--- config.mk ---
export PLATFORM = asap7
export DESIGN_NAME = pipeline_stall_controller
export DESIGN_NICKNAME = d
export VERILOG_FILES = /design/src/rtl/pipeline_stall_controller_pkg.sv /design/src/rtl/pipeline_stall_controller_sat_counter.sv /design/src/rtl/pipeline_stall_controller.sv
export SDC_FILE = /design/constraint.sdc
export NUM_CORES = 1
export LEC_CHECK = 0
export ABC_AREA = 1
export BUFFER_PORTS_ARGS = -buffer_cell BUFx4_ASAP7_75t_R
export CORE_ASPECT_RATIO = 0.9
export CORE_MARGIN = 1
export CORE_UTILIZATION = 49
export CORNER = WC
export CTS_BUF_LIST = BUFx8_ASAP7_75t_R BUFx16f_ASAP7_75t_R
export DETAILED_ROUTE_END_ITERATION = 10
export PLACE_DENSITY = 0.81
export SETUP_SLACK_MARGIN = 40.0
export SLEW_MARGIN = 20
export SYNTH_ARGS = -nofsm -noshare
export SYNTH_HDL_FRONTEND = slang
export SYNTH_SLANG_ARGS = --single-unit
--- constraint.sdc ---
# times in ps, capacitances in fF
create_clock -name clk_i -period 310 [get_ports clk_i]
set_input_delay 62 -clock clk_i [delete_from_list [all_inputs] [get_ports clk_i]]
set_output_delay 62 -clock clk_i [all_outputs]
set_load 1 [all_outputs]
--- src/rtl/pipeline_stall_controller_pkg.sv ---
// Shared types for the pipeline stall controller slice.
//   stall_pipeline_sig : encoding of the hazard detector's load-use stall request
//   ctrl_state_t       : controller FSM states
//   FLUSH_CNT_W        : width of the flush sequencing counter (FLUSH_CYCLES <= 15)
package pipeline_stall_controller_pkg;

  typedef enum logic {
    NO_STALL_PIPELINE = 1'b0,
    STALL_PIPELINE    = 1'b1
  } stall_pipeline_sig;

  typedef enum logic [1:0] {
    RUN   = 2'd0,
    STALL = 2'd1,
    FLUSH = 2'd2
  } ctrl_state_t;

  localparam int unsigned FLUSH_CNT_W = 4;

endpackage

--- src/rtl/pipeline_stall_controller_sat_counter.sv ---
// sat_counter: saturating up-counter with synchronous clear.
// Ports:
//   clk_i   in  clock
//   rst_i   in  synchronous active-high reset (count -> 0)
//   clr_i   in  clear to 0 (wins over inc_i)
//   inc_i   in  increment by one, holds at all-ones
//   count_o out current count
module sat_counter #(
  parameter int unsigned WIDTH = 8
) (
  input  logic             clk_i,
  input  logic             rst_i,
  input  logic             clr_i,
  input  logic             inc_i,
  output logic [WIDTH-1:0] count_o
);

  logic [WIDTH-1:0] count_q;
  logic [WIDTH-1:0] count_d;

  always_comb begin
    count_d = count_q;
    if (clr_i) begin
      count_d = '0;
    end else if (inc_i && (count_q != '1)) begin
      count_d = count_q + WIDTH'(1);
    end
  end

  always_ff @(posedge clk_i) begin
    if (rst_i) begin
      count_q <= '0;
    end else begin
      count_q <= count_d;
    end
  end

  assign count_o = count_q;

endmodule

--- src/rtl/pipeline_stall_controller.sv ---
// pipeline_stall_controller: arbitrates hazard-detector stall/invalidate
// requests against EXE branch redirects and drives the PC, IF/ID and ID/EXE
// register controls. Priority per cycle: branch > stall > run. A redirect
// squashes IF/ID for FLUSH_CYCLES cycles (redirect cycle included); stall
// requests are ignored while flushing. A watchdog flags stalls that last
// MAX_STALL_CYCLES consecutive cycles (sticky until reset).
// Ports:
//   clk_i, rst_i                  clock, synchronous active-high reset
//   stall_pipeline_i              load-use stall request
//   hazard_detector_invalidate_i  bubble request for ID/EXE
//   branch_taken_EXE_i            taken branch resolved in EXE
//   pc_write_en_o, pc_sel_branch_o, if_id_write_en_o, if_id_flush_o,
//   id_exe_bubble_o               pipeline register controls (same-cycle)
//   stall_cycles_o                consecutive stall cycles, saturating
//   stall_timeout_o               sticky stall watchdog flag
// Optional build macro STALL_PERF_CNT_EN adds stall_total_o / flush_total_o
// (32-bit wrapping counts of applied stall cycles and branch redirects).
module pipeline_stall_controller
  import pipeline_stall_controller_pkg::*;
#(
  parameter int unsigned FLUSH_CYCLES     = 2,
  parameter int unsigned MAX_STALL_CYCLES = 4,
  parameter int unsigned CNT_WIDTH        = 8
) (
  input  logic                 clk_i,
  input  logic                 rst_i,
  input  stall_pipeline_sig    stall_pipeline_i,
  input  logic                 hazard_detector_invalidate_i,
  input  logic                 branch_taken_EXE_i,
  output logic                 pc_write_en_o,
  output logic                 pc_sel_branch_o,
  output logic                 if_id_write_en_o,
  output logic                 if_id_flush_o,
  output logic                 id_exe_bubble_o,
  output logic [CNT_WIDTH-1:0] stall_cycles_o,
  output logic                 stall_timeout_o
`ifdef STALL_PERF_CNT_EN
  ,
  output logic [31:0]          stall_total_o,
  output logic [31:0]          flush_total_o
`endif
);

  localparam logic [FLUSH_CNT_W-1:0] FLUSH_RELOAD = FLUSH_CNT_W'(FLUSH_CYCLES - 1);
  // Watchdog fires on the cycle whose increment brings the count to the limit.
  localparam logic [CNT_WIDTH:0]     TIMEOUT_AT   = (CNT_WIDTH + 1)'(MAX_STALL_CYCLES - 1);

  ctrl_state_t            state_q;
  ctrl_state_t            state_d;
  logic [FLUSH_CNT_W-1:0] flush_cnt_q;
  logic [FLUSH_CNT_W-1:0] flush_cnt_d;
  logic                   timeout_q;
  logic                   timeout_d;
  logic                   stall_applied;
  logic                   branch_applied;

  always_comb begin
    state_d          = state_q;
    flush_cnt_d      = flush_cnt_q;
    stall_applied    = 1'b0;
    branch_applied   = 1'b0;
    pc_write_en_o    = 1'b1;
    pc_sel_branch_o  = 1'b0;
    if_id_write_en_o = 1'b1;
    if_id_flush_o    = 1'b0;
    id_exe_bubble_o  = hazard_detector_invalidate_i;

    if (rst_i) begin
      pc_write_en_o    = 1'b0;
      if_id_write_en_o = 1'b0;
      if_id_flush_o    = 1'b1;
      id_exe_bubble_o  = 1'b1;
      state_d          = RUN;
      flush_cnt_d      = '0;
    end else if (branch_taken_EXE_i) begin
      branch_applied   = 1'b1;
      pc_sel_branch_o  = 1'b1;
      if_id_flush_o    = 1'b1;
      id_exe_bubble_o  = 1'b1;
      flush_cnt_d      = FLUSH_RELOAD;
      state_d          = (FLUSH_CYCLES > 1) ? FLUSH : RUN;
    end else if (state_q == FLUSH) begin
      if_id_flush_o    = 1'b1;
      id_exe_bubble_o  = 1'b1;
      flush_cnt_d      = flush_cnt_q - FLUSH_CNT_W'(1);
      if (flush_cnt_q <= FLUSH_CNT_W'(1)) begin
        state_d = RUN;
      end
    end else if (stall_pipeline_i == STALL_PIPELINE) begin
      stall_applied    = 1'b1;
      pc_write_en_o    = 1'b0;
      if_id_write_en_o = 1'b0;
      id_exe_bubble_o  = 1'b1;
      state_d          = STALL;
    end else begin
      state_d = RUN;
    end
  end

  always_comb begin
    timeout_d = timeout_q;
    if (stall_applied && ({1'b0, stall_cycles_o} >= TIMEOUT_AT)) begin
      timeout_d = 1'b1;
    end
  end

  always_ff @(posedge clk_i) begin
    if (rst_i) begin
      state_q     <= RUN;
      flush_cnt_q <= '0;
      timeout_q   <= 1'b0;
    end else begin
      state_q     <= state_d;
      flush_cnt_q <= flush_cnt_d;
      timeout_q   <= timeout_d;
    end
  end

  assign stall_timeout_o = timeout_q;

  // Any cycle without an applied stall ends the consecutive run; this covers
  // both the STALL->RUN drop and the clear on a branch redirect.
  sat_counter #(
    .WIDTH(CNT_WIDTH)
  ) u_stall_cnt (
    .clk_i  (clk_i),
    .rst_i  (rst_i),
    .clr_i  (!stall_applied),
    .inc_i  (stall_applied),
    .count_o(stall_cycles_o)
  );

`ifdef STALL_PERF_CNT_EN
  logic [31:0] stall_total_q;
  logic [31:0] flush_total_q;

  always_ff @(posedge clk_i) begin
    if (rst_i) begin
      stall_total_q <= '0;
      flush_total_q <= '0;
    end else begin
      stall_total_q <= stall_total_q + {31'd0, stall_applied};
      flush_total_q <= flush_total_q + {31'd0, branch_applied};
    end
  end

  assign stall_total_o = stall_total_q;
  assign flush_total_o = flush_total_q;
`endif

endmodule
==> results.rst, run 1 <==
.. list-table::
   :header-rows: 1

   * - Metric
     - Value
   * - Top cell types by occurrence after synthesis
     - INVx1 (18), DFFHQNx1 (15), NAND2x1 (14)
   * - CTS root buf
     - BUFx8
   * - Final-report hold violation count
     - 0
   * - Antenna diode instance count
     - 0
   * - Minimum hold slack
     - 28.68 ps
   * - Die Footprint
     - 49.18 sq um
   * - Most frequent cell after synthesis
     - INVx1
   * - Flops & latches, synth
     - 15
   * - Slowest Stage Delay on Critical Path
     - 87 ps
   * - Share of flip-flops with an asynchronous set or reset
     - 0%
   * - Power per cell area
     - 6327 nW/um^2
   * - Post-place setup slack
     - 2.550 ps
   * - Filler cells
     - 90
   * - Reg2reg setup slack
     - -46 ps
   * - Peak Freq
     - 2771 MHz
   * - Violations in the final reports
     - negative setup slack
   * - Gr ovfl total
     - 0
   * - Layout cell share with drive strength beyond 1
     - 60.76%
   * - Port buffer count
     - 18
   * - Area added between synthesis and finish
     - 62.67%
   * - Largest voltage drop on the vdd net
     - 5066 uV
   * - Top-level I/O count
     - 19
   * - Number of slew-limit violations in the final report
     - 0
   * - Syn nets
     - 106
   * - Initial core utilization
     - 51.19%
   * - Routed wire length
     - 327 um
   * - Arrival time at the worst endpoint
     - 299 ps
   * - Number of cells traversed by the worst hold path
     - 2
   * - Placeable Area
     - 24.04 sq um
   * - Period Utilization, post-route
     - 116.4%
   * - CP max stage cell
     - DFFHQNx1
   * - Netlist cell types
     - 22
   * - Wirelength per Cell
     - 1.703 um
   * - Total number of H-tree levels
     - 1
   * - Number of global-route vias before repair
     - 1090
   * - Kind of cell adding the most delay to the critical path
     - simple AND/OR/NAND/NOR gates
   * - Final worst-path setup slack
     - -50.84 ps
   * - Clock insertion delay at the later pin of the skew report
     - 64 ps
   * - Detail Route Antenna Nets
     - 0
   * - Total setup violations reported at the end of the flow
     - 13
   * - Final TNS setup
     - -494.6 ps
   * - Overall routing resource usage
     - 8.735%
   * - Wire length of the first global-routing pass
     - 499 um
   * - Crit Reg-Reg Endpoint
     - flush_cnt_q[2]
   * - Hold Crit Class
     - in2reg
   * - M2 wire length
     - 103 um
   * - Worst Path Buf+Inv
     - 2
   * - Inserted Clock Buffers
     - 3
   * - Kind of end point of the critical path
     - output port
   * - Portion of the post-synthesis area used by sequential elements
     - 35.55%
   * - Element type at the critical path start
     - flop
   * - WL M4
     - 28 um
   * - Clock transition at the register clock pins on the worst setup and hold paths after CTS
     - 20 ps
   * - Standby leakage power
     - 333.8 nW
   * - Placer congestion estimate
     - 0.4871
   * - TritonCTS clock tree
     - built
   * - Worst EP required
     - 248 ps
   * - Overall power after layout
     - 0.0001267 W
   * - Number of cell instances on the worst register-to-register path
     - 9
   * - Post-Synthesis Cell Area
     - 12.31 sq um
   * - Most area-consuming cells after synthesis
     - DFFHQNx1 (36%), NAND2x1 (10%), NOR2x1 (7.8%)
   * - Clock tree skew after final layout
     - 2.796 ps
   * - DRC viols
     - 0
   * - Largest net degree at the start of global routing
     - 11
   * - Setup CP Type
     - reg2out
   * - Overall die width
     - 7.282 um
   * - Max Cap Viol
     - 0
   * - Routed M3 length
     - 186 um
   * - Portion of synthesized cell area occupied by the leading cell type
     - 35.55%
   * - Fin nets
     - 164
   * - Max-slew headroom
     - 74.16%
   * - Cell breakdown of the critical path
     - INVx2 -> NAND2x2 -> NAND2x1 -> OR3x1 -> BUFx4f
   * - Clock buffer depth
     - 2
   * - Status
     - complete, but fails checks
   * - Vert. Die Dim
     - 6.754 um
   * - Final core utilization
     - 83.26%
   * - Number of sinks driven by the clock tree
     - 15
   * - Number of iterations in the first detailed-routing pass
     - 2
   * - Worst Path Max Fanout
     - 4
   * - DR vias/cell
     - 5.500
   * - Reg-to-reg startpoint
     - state_q[1]
   * - Largest area contributor in the synthesized netlist
     - DFFHQNx1
   * - Total via count after detailed routing
     - 1056
   * - Most common flop cell mapped by yosys
     - DFFHQNx1
   * - Setup repair after global routing missed its margin
     - true
   * - Number of warnings reported in the yosys synthesis log
     - 1
   * - First DRT Iteration DRCs
     - 11
   * - Endpoint of the worst hold-timing path
     - stall_timeout_o
   * - Site row count
     - 17
   * - Post-layout min period
     - 360.8 ps
   * - Transition time of the tightest slew-check pin
     - 82.69 ps
   * - Syn_area_per_cell
     - 0.1218 sq um
   * - Start point of the worst hold path
     - rst_i
   * - HPWL after detailed placement
     - 180.7 um
   * - Gate count of the mapped netlist
     - 101
==> stage by stage <==
| stage | std cells | instance area (sq um) |
|---|---|---|
| floorplan | 101 | 12.44 |
| CTS | 189 | 19.41 |
| detailed placement | 163 | 16.07 |
| finish | 192 | 20.02 |
| global route | 192 | 20.02 |
| global placement | 163 | 16.07 |
==> placed cells by master, fill, tap and decap left out, types with 2 or more instances in the layout <==
| cell type | count |
|---|---|
| BUFx8 | 3 |
| INVx1 | 11 |
| NAND2x2 | 4 |
| AO21x1 | 3 |
| NOR2x1 | 8 |
| BUFx4 | 7 |
| BUFx2 | 18 |
| AND2x2 | 7 |
| NAND2x1 | 11 |
| OA21x2 | 5 |
| OR4x1 | 2 |
| XOR2x2 | 2 |
| NAND3x2 | 2 |
| DFFHQNx1 | 15 |
| INVx2 | 4 |
| BUFx3 | 15 |
| NOR2x2 | 6 |
| AOI21x1 | 6 |
| OAI21x1 | 2 |
| BUFx4f | 3 |
| INVx3 | 5 |
| BUFx6f | 11 |
| OR3x1 | 2 |
| AND3x1 | 2 |
==> flip-flops by register name, indices dropped and copies added (netlist names) <==
| signal | cells |
|---|---|
| u_stall_cnt.count_o | 8 |
| stall_timeout_o | 1 |
| flush_cnt_q | 4 |
| state_q | 2 |
==> report_power, final <==
part | internal (W) | switching [W] | total [W] | leakage [nW]
clock | 0.0000427 | 0.0000176 | 0.0000604 | 17.0
sequential | 0.0000467 | 0.00000129 | 0.0000480 | 38.8
combinational | 0.0000101 | 0.00000791 | 0.0000183 | 278
==> cell type report <==
class | instances | area (sq um) | area share (%)
Tap cell | 34 | 0.9914 | 4.953
Clock buffer | 4 | 0.8456 | 4.224
Inverter | 20 | 1.079 | 5.390
Multi-Input combinational cell | 65 | 7.436 | 37.15
Sequential cell | 15 | 4.374 | 21.85
Timing Repair Buffer | 54 | 5.293 | 26.44
==> worst register-to-register path: stages, from the launching register on <==
cell	delay [ps]
DFFHQNx1	88
BUFx2	41
BUFx3	27
BUFx3	25
BUFx3	28
NOR2x2	23
NAND2x2	22
NOR2x2	24
AND2x2	33
OA21x2	30
==> per-layer routing <==
| metal | global-route usage (%) | up-vias | part of all wire, % |
|---|---|---|---|
| M1 | - | 421 | - |
| M2 | 15.05 | 564 | 31 |
| M3 | 20.14 | 57 | 57 |
| M4 | 3.934 | 12 | 8.6 |
| M5 | 3.105 | 2 | 2.4 |
| M6 | 0 | 0 | 0 |
| M7 | 0 | - | 0 |
==> worst max path at each step <==
stage                            from                      to  slack (ps)  depth (start not counted)
2_1_floorplan              state_q[1]  u_stall_cnt.count_o[1]           3                          6
4_1_cts                    state_q[1]         id_exe_bubble_o         -45                          5
3_5_place_dp   u_stall_cnt.count_o[0]  u_stall_cnt.count_o[1]           3                          6
3_3_place_gp               state_q[1]         id_exe_bubble_o           6                          5
6_report                   state_q[1]         id_exe_bubble_o         -51                          5
5_1_grt                    state_q[1]         id_exe_bubble_o         -57                          5
==> cell families (layout without fill, tap and decap cells) <==
| kind of cell | after synthesis | in the layout | share of synthesized area (%) |
|---|---|---|---|
| and+or+nand+nor | 45 | 45 | 36.85 |
| buffers and inverters | 21 | 78 | 7.938 |
| AOI/OAI and AO/OA | 17 | 17 | 15.76 |
| DFF | 15 | 15 | 35.55 |
| xor gates and xnor gates | 3 | 3 | 3.910 |
==> repair_timing <==
| item | 4_1_cts | 5_1_grt |
|---|---|---|
| hold buffers | 0 | 0 |
| setup buffers | 22 | 3 |
| resized for setup | 42 | 8 |
| hold endpoints to repair | 0 | 0 |
| pin swaps | 9 | 7 |
| endpoints found under the setup margin | 21 | 24 |
Power figures use the tool's default switching activity.
==> run 2: changes to the inputs <==
--- a/config.mk
+++ b/config.mk
@@ -9,13 +9,17 @@
 export BUFFER_PORTS_ARGS = -buffer_cell BUFx4_ASAP7_75t_R
 export CORE_ASPECT_RATIO = 0.9
 export CORE_MARGIN = 1
-export CORE_UTILIZATION = 49
+export CORE_UTILIZATION = 50
 export CORNER = WC
 export CTS_BUF_LIST = BUFx8_ASAP7_75t_R BUFx16f_ASAP7_75t_R
 export DETAILED_ROUTE_END_ITERATION = 10
-export PLACE_DENSITY = 0.81
+export GPL_TIMING_DRIVEN = 0
+export PLACE_DENSITY = 0.82
+export RECOVER_POWER = 25
 export SETUP_SLACK_MARGIN = 40.0
 export SLEW_MARGIN = 20
 export SYNTH_ARGS = -nofsm -noshare
 export SYNTH_HDL_FRONTEND = slang
+export SYNTH_HIERARCHICAL = 1
+export SYNTH_MINIMUM_KEEP_SIZE = 0
 export SYNTH_SLANG_ARGS = --single-unit
==> run 2 against run 1 <==
The flow still finishes with violations (negative setup slack). Synthesized cell count grew 12%. First-iteration DRC count shrank 36%. Setup slack lost 4.5 ps. Fmax shrank 1.2%. Core utilization shrank 7.5 points. Wire length shrank 20%. Clock skew shrank 1.2 ps. Critical path type unchanged.
==> results.rst, run 2 <==
.. list-table::
   :header-rows: 1

   * - Metric
     - Value
   * - Status
     - complete, but fails checks
   * - Violations in the final reports
     - negative setup slack
   * - Flops & latches, synth
     - 15
   * - Crit path depth
     - 6
   * - Max Cap Viol
     - 0
   * - Peak Freq
     - 2737 MHz
   * - Vert. Die Dim
     - 6.964 um
   * - Number of slew-limit violations in the final report
     - 0
   * - TritonCTS clock tree
     - built
   * - Inserted Clock Buffers
     - 3
   * - Setup repair after global routing missed its margin
     - true
   * - Final-report hold violation count
     - 0
   * - Portion of synthesized cell area occupied by the leading cell type
     - 31.95%
   * - Number of cells traversed by the worst hold path
     - 2
   * - Standby leakage power
     - 311.6 nW
   * - Number of warnings reported in the yosys synthesis log
     - 33
   * - Total via count after detailed routing
     - 1067
   * - Filler cells
     - 114
   * - Site row count
     - 18
   * - Post-Synthesis Cell Area
     - 13.69 sq um
   * - Port buffer count
     - 18
   * - Element type at the critical path start
     - flop
   * - Complex-gate fraction of the synthesized area
     - 17.89%
   * - Number of sinks driven by the clock tree
     - 15
   * - Cell type with the highest occurrence count on the critical path
     - NAND2x2
   * - Number of cell instances on the worst register-to-register path
     - 10
   * - Simple-gate share of the synthesized area
     - 35.25%
   * - Largest area contributor in the synthesized netlist
     - DFFHQNx1
   * - Initial core utilization
     - 51.65%
   * - Worst EP required
     - 248 ps
   * - Dominant combinational cell family by area after synthesis
     - simple AND/OR/NAND/NOR gates
   * - HPWL after detailed placement
     - 180.3 um
   * - Die Footprint
     - 52.33 sq um
   * - Total setup violations reported at the end of the flow
     - 13
   * - Area share of fa/ha/maj cells after synthesis
     - 0%
   * - Top library cells by usage in the layout, fill and taps aside
     - BUFx2 (16), DFFHQNx1 (15), BUFx6f (14)
   * - Slowest Stage Delay on Critical Path
     - 79 ps
   * - Portion of the post-synthesis area used by sequential elements
     - 31.95%
   * - Kind of end point of the critical path
     - output port
   * - Gate count of the mapped netlist
     - 113
   * - Largest voltage drop on the vdd net
     - 5660 uV
   * - Cell breakdown of the critical path
     - INVx2 -> NAND2x2 -> BUFx6f -> NAND2x2 -> OR3x1 -> BUFx4f
   * - Top-level I/O count
     - 19
   * - Reg-to-reg startpoint
     - state_q[1]
   * - Multi-input gate area in the final layout
     - 8.019 sq um
   * - Syn nets
     - 118
   * - DRC viols
     - 0
   * - Most common flop cell mapped by yosys
     - DFFHQNx1
   * - Global-route track usage on M3
     - 13.53%
   * - Wire length of the first global-routing pass
     - 425 um
   * - CTS root buf
     - BUFx8
   * - Power per cell area
     - 5329 nW/um^2
   * - Minimum hold slack
     - 29.88 ps
   * - Transition time of the tightest slew-check pin
     - 92.91 ps
   * - Wirelength per Cell
     - 1.345 um
   * - Kind of cell adding the most delay to the critical path
     - simple AND/OR/NAND/NOR gates
   * - Reg2reg setup slack
     - -55 ps
   * - Clock tree skew after final layout
     - 1.643 ps
   * - Start point of the worst hold path
     - rst_i
   * - Number of flip-flops in the largest register
     - 8
   * - Setup CP Type
     - reg2out
   * - Fin nets
     - 164
   * - Endpoint of the worst hold-timing path
     - state_q[1]
   * - Routed wire length
     - 261 um
   * - Total number of H-tree levels
     - 1
   * - M2 Use GR
     - 12.17%
   * - Final worst-path setup slack
     - -55.36 ps
   * - Clock transition at the register clock pins on the worst setup and hold paths after CTS
     - 20 ps
   * - Final TNS setup
     - -546.8 ps
   * - Most area-consuming cells after synthesis
     - DFFHQNx1 (32%), NOR2x1 (8.3%), NAND2x1 (7.7%)
   * - Clock insertion delay at the later pin of the skew report
     - 62 ps
   * - Routing layer with the top usage in global route
     - M3
   * - Placeable Area
     - 26.51 sq um
   * - Netlist cell types
     - 28
   * - Layout cell share with drive strength beyond 1
     - 55.70%
   * - FF/Latch Area
     - 4.374 sq um
   * - Xor and xnor area share after synthesis
     - 3.621%
   * - Share of flip-flops with an asynchronous set or reset
     - 0%
   * - Number of global-route vias before repair
     - 1019
   * - Gr ovfl total
     - 0
   * - Most frequent cell after synthesis
     - INVx1
   * - Top cell types by occurrence after synthesis
     - INVx1 (19), DFFHQNx1 (15), NOR2x1 (13)
   * - Worst Path Max Fanout
     - 3
   * - Hold Crit Class
     - in2reg
   * - Antenna diode instance count
     - 0
   * - Global Route M4 Usage
     - 1.947%
   * - Area added between synthesis and finish
     - 46.64%
   * - Clock buffer depth
     - 2
   * - Overall routing resource usage
     - 6.207%
   * - Detail Route Antenna Nets
     - 0
   * - Largest net degree at the start of global routing
     - 10
   * - Overall die width
     - 7.515 um
   * - Period Utilization, post-route
     - 117.9%
   * - CP max stage cell
     - DFFHQNx1
   * - Max-slew headroom
     - 70.97%
   * - Number of iterations in the first detailed-routing pass
     - 3
   * - Post-layout min period
     - 365.4 ps
   * - DR vias/cell
     - 5.500
   * - Crit Reg-Reg Endpoint
     - u_stall_cnt/count_o[7]
   * - Most common cell after layout, fill and taps aside
     - BUFx2
   * - Arrival time at the worst endpoint
     - 303 ps
   * - Worst Path Buf+Inv
     - 3
   * - Placer congestion estimate
     - 0.4673
   * - First DRT Iteration DRCs
     - 7
   * - Syn_area_per_cell
     - 0.1212 sq um
-- run 2: how the worst max path moves through the flow --
stage	from	endpoint	slack, ps
floorplan	state_q[1]	u_stall_cnt/count_o[5]	-65
global placement	branch_taken_EXE_i	u_stall_cnt/count_o[5]	-98
detailed placement	branch_taken_EXE_i	u_stall_cnt/count_o[5]	-103
CTS	state_q[0]	id_exe_bubble_o	-58
global route	state_q[1]	u_stall_cnt/count_o[7]	-63
finish	state_q[1]	id_exe_bubble_o	-55
-- run 2: final cells by class --
class                   instances  share of cell area (%)
multi-input cells              70                   39.94
flip-flops and latches         15                   21.79
repair buffers                 41                   20.99
inverters                      24                   6.826
well taps                      36                   5.229
clock buffers                   3                   2.614
plain buffers                   4                   2.324
clock inverters                 1                  0.2905
-- run 2: what timing repair did --
| action | CTS | global route |
|---|---|---|
| pin swaps | 6 | 10 |
| endpoints found under the setup margin | 20 | 27 |
| hold buffers | 0 | 0 |
| setup buffers | 20 | 3 |
| gates resized for setup | 29 | 17 |
| endpoints found under the hold margin | 0 | 0 |
-- run 2: cells by family after synthesis --
family,count (synthesis)
AO/OA/AOI/OAI,21
XOR/XNOR,3
buffers and inverters,28
flip-flops,15
AND/OR/NAND/NOR,46
-- run 2: where the power goes --
part	leakage [nW]	internal [W]	switching, W
Clock	10.6	0.0000263	0.0000160
Sequential	38.8	0.0000463	0.000000829
Combinational	262	0.00000896	0.00000832
-- run 2: stage by stage --
stage	area [sq um]	power (W)	cells	setup slack (ps)	util [%]
4_1_cts	19.33	0.0001049	191	-58.10	72.94
2_1_floorplan	13.79	0.00005793	113	-65.42	-
5_1_grt	20.08	0.0001097	194	-63.17	75.74
6_report	20.08	0.0001070	194	-55.36	75.74
3_5_place_dp	16.68	0.00006169	167	-103.4	62.93
3_3_place_gp	16.68	0.00006149	167	-98.44	62.93
-- run 2: layer usage --
| metal | share of wire, % | wire length [um] |
|---|---|---|
| M3 | 52 | 135 |
| M4 | 6.9 | 18 |
| M2 | 37 | 97 |
| M5 | 3.4 | 9 |
| M7 | 0 | 0 |
| M6 | 0 | 0 |
==> run 3: changes to the inputs <==
--- a/config.mk
+++ b/config.mk
@@ -5,16 +5,15 @@
 export SDC_FILE = /design/constraint.sdc
 export NUM_CORES = 1
 export LEC_CHECK = 0
-export ABC_AREA = 1
 export BUFFER_PORTS_ARGS = -buffer_cell BUFx4_ASAP7_75t_R
 export CORE_ASPECT_RATIO = 0.9
 export CORE_MARGIN = 1
-export CORE_UTILIZATION = 50
+export CORE_UTILIZATION = 48
 export CORNER = WC
 export CTS_BUF_LIST = BUFx8_ASAP7_75t_R BUFx16f_ASAP7_75t_R
 export DETAILED_ROUTE_END_ITERATION = 10
 export GPL_TIMING_DRIVEN = 0
-export PLACE_DENSITY = 0.82
+export PLACE_DENSITY = 0.8
 export RECOVER_POWER = 25
 export SETUP_SLACK_MARGIN = 40.0
 export SLEW_MARGIN = 20
==> run 3 against run 2 <==
The run still ends with negative setup slack unresolved. Sequential share of layout area up 3.5 points. Total power is 5.5% lower. Cell area shrank 14%. Setup slack got worse by 37 ps. Cell count decreased by 15%. Largest power group unchanged. Count of clock-buffer cells in the layout unchanged. Clock power shrank 3%. Sequential cell count unchanged. Sequential power is essentially flat. First-iteration DRC count increased to 5.9 times the previous value.
==> results.rst, run 3 <==
.. list-table::
   :header-rows: 1

   * - Metric
     - Value
   * - Post-place setup slack
     - -143.9 ps
   * - Routed M3 length
     - 116 um
   * - Syn_area_per_cell
     - 0.1292 sq um
   * - Top-level I/O count
     - 19
   * - Number of flip-flops in the largest register
     - 8
   * - Wirelength per Cell
     - 1.463 um
   * - Largest area contributor in the synthesized netlist
     - DFFHQNx1
   * - Period Utilization, post-route
     - 129.7%
   * - Number of iterations in the first detailed-routing pass
     - 2
   * - Detail Route Antenna Nets
     - 0
   * - DR vias/cell
     - 5.860
   * - M2 wire length
     - 91 um
   * - Netlist cell types
     - 26
   * - CTS root buf
     - BUFx8
   * - Number of warnings reported in the yosys synthesis log
     - 33
   * - Worst Path Max Fanout
     - 4
   * - Status
     - complete, but fails checks
   * - Portion of the post-synthesis area used by sequential elements
     - 38.91%
   * - First DRT Iteration DRCs
     - 41
   * - Placeable Area
     - 21.70 sq um
   * - Transition time of the tightest slew-check pin
     - 73.87 ps
   * - Final worst-path setup slack
     - -92.09 ps
   * - Antenna diode instance count
     - 0
   * - Portion of synthesized cell area occupied by the leading cell type
     - 38.91%
   * - Arrival time at the worst endpoint
     - 449 ps
   * - Clock tree skew after final layout
     - 1.695 ps
   * - Max Cap Viol
     - 0
   * - DR top layer
     - M5
   * - Flops & latches, synth
     - 15
   * - Wire length of the first global-routing pass
     - 387 um
   * - Total setup violations reported at the end of the flow
     - 12
   * - Syn nets
     - 92
   * - Largest net degree at the start of global routing
     - 9
   * - Number of slew-limit violations in the final report
     - 0
   * - Fin nets
     - 138
   * - Number of global-route vias before repair
     - 883
   * - Number of sinks driven by the clock tree
     - 15
   * - Most frequent cell after synthesis
     - DFFHQNx1
   * - Standby leakage power
     - 301.3 nW
   * - Filler cells
     - 95
   * - Most area-consuming cells after synthesis
     - DFFHQNx1 (39%), OR3x1 (5.4%), INVx1 (5.1%)
   * - TritonCTS clock tree
     - built
   * - Max-slew headroom
     - 76.92%
   * - Layout cell share with drive strength beyond 1
     - 60.61%
   * - Top library cells by usage in the layout, fill and taps aside
     - DFFHQNx1 (15), BUFx2 (13), BUFx6f (12), BUFx3 (12)
   * - Most common cell after layout, fill and taps aside
     - DFFHQNx1
   * - Hold Crit Class
     - in2reg
   * - Final core utilization
     - 79.84%
   * - Post-Synthesis Cell Area
     - 11.24 sq um
   * - Total via count after detailed routing
     - 961
   * - Port buffer count
     - 18
   * - Violations in the final reports
     - negative setup slack
   * - Number of cell instances on the worst register-to-register path
     - 9
   * - Most common flop cell mapped by yosys
     - DFFHQNx1
   * - Initial core utilization
     - 51.81%
   * - Worst EP required
     - 357 ps
   * - Element type at the critical path start
     - flop
   * - Clock insertion delay at the later pin of the skew report
     - 61 ps
   * - Total number of H-tree levels
     - 1
   * - Clock transition at the register clock pins on the worst setup and hold paths after CTS
     - 19 ps
   * - Setup CP Type
     - reg2reg
   * - DRC viols
     - 0
   * - Largest voltage drop on the vdd net
     - 4661 uV
   * - Clock buffer depth
     - 2
   * - Minimum hold slack
     - 37.04 ps
   * - Final Cell Area
     - 17.32 sq um
   * - Peak Freq
     - 2487 MHz
   * - WL M4
     - 28 um
   * - Site row count
     - 16
   * - Overall routing resource usage
     - 6.698%
   * - HPWL after detailed placement
     - 150.9 um
   * - Top cell types by occurrence after synthesis
     - DFFHQNx1 (15), INVx1 (13), OR3x1 (7)
   * - Gate count of the mapped netlist
     - 87
   * - Placer congestion estimate
     - 0.4818
   * - Share of flip-flops with an asynchronous set or reset
     - 0%
   * - Post-layout min period
     - 402.1 ps
   * - Final-report hold violation count
     - 0
   * - Vert. Die Dim
     - 6.591 um
   * - Area added between synthesis and finish
     - 54.09%
   * - Overall die width
     - 7.101 um
   * - Inserted Clock Buffers
     - 3
   * - Kind of end point of the critical path
     - flop
   * - Die Footprint
     - 46.80 sq um
   * - Gr ovfl total
     - 0
   * - Hold bufs inserted after CTS
     - 0
   * - Placed Instance Area
     - 14.20 sq um
   * - Power per cell area
     - 5840 nW/um^2
   * - Setup repair after global routing missed its margin
     - true
   * - Routed wire length
     - 240 um
   * - Number of cells traversed by the worst hold path
     - 2
==> run 3: changes by cell type after synthesis, moves of 3 or more <==
| cell | delta |
|---|---|
| NAND2x1 | -10 |
| NOR2x1 | -8 |
| INVx1 | -6 |
| AOI21x1 | -5 |
| OR3x1 | +5 |
| AND3x1 | +4 |
| NAND2x2 | -4 |
| BUFx2 | +3 |
| INVx2 | -3 |
| OA211x2 | +3 |
| OR4x1 | +3 |
==> run 3: final timing paths <==
path / slack [ps] / to / from
setup / recovery: -92 / u_stall_cnt/count_o[6] / state_q[0]
setup reg to reg: -92 / u_stall_cnt/count_o[6] / state_q[0]
hold / removal: 37 / u_stall_cnt/count_o[7] / rst_i
hold reg to reg: 99 / stall_timeout_o / stall_timeout_o
==> run 3: layer usage <==
metal,up-vias,global-route usage (%)
M6,0,0
M4,9,4.227
M1,382,-
M7,-,0
M3,56,13.16
M5,0,1.970
M2,514,13.44
==> run 3: stage by stage <==
| stage | TNS (ps) | total power, W | instances |
|---|---|---|---|
| 2_1_floorplan | -602.2 | 0.00005555 | 87 |
| 3_3_place_gp | -732.0 | 0.00005931 | 137 |
| 3_5_place_dp | -734.4 | 0.00005940 | 137 |
| 4_1_cts | -766.1 | 0.0001010 | 162 |
| 5_1_grt | -933.7 | 0.0001040 | 164 |
| 6_report | -810.9 | 0.0001011 | 164 |
==> run 3: worst max-delay path, cell delays in order, from the launching register on <==
cell and delay, ps:
DFFHQNx1 91, NAND2x2 34, AND3x1 45, BUFx6f 28, INVx4 10, OR4x1 58, BUFx3 38, OAI21x1 17
OA211x2 43, BUFx6f 24
==> run 3: cell type report <==
type / count / area [sq um] / share of cell area, %
Buffer: 6 / 0.6269 / 3.620
Clock buffer: 3 / 0.5249 / 3.030
Clock inverter: 1 / 0.04374 / 0.2525
Inverter: 14 / 0.8602 / 4.966
Multi-Input combinational cell: 52 / 5.774 / 33.33
Sequential cell: 15 / 4.374 / 25.25
Tap cell: 32 / 0.9331 / 5.387
Timing Repair Buffer: 41 / 4.184 / 24.16
==> run 3: repair_timing <==
action	CTS	global route
setup endpoints to repair	21	23
resized for setup	30	10
pin swaps	12	7
setup buffers	21	2
==> run 3: where the power goes <==
part	switching, W	total [W]	internal, W
logic	0.00000528	0.0000129	0.00000736
registers	0.000000969	0.0000473	0.0000463
clock network	0.0000148	0.0000409	0.0000261
==> run 3: cells by family after synthesis <==
kind of cell | count (synthesis) | synth area share (%)
flops | 15 | 38.91
buf+inv | 20 | 10.77
compound gates | 17 | 17.64
xor+xnor | 2 | 2.983
simple gates | 33 | 29.70
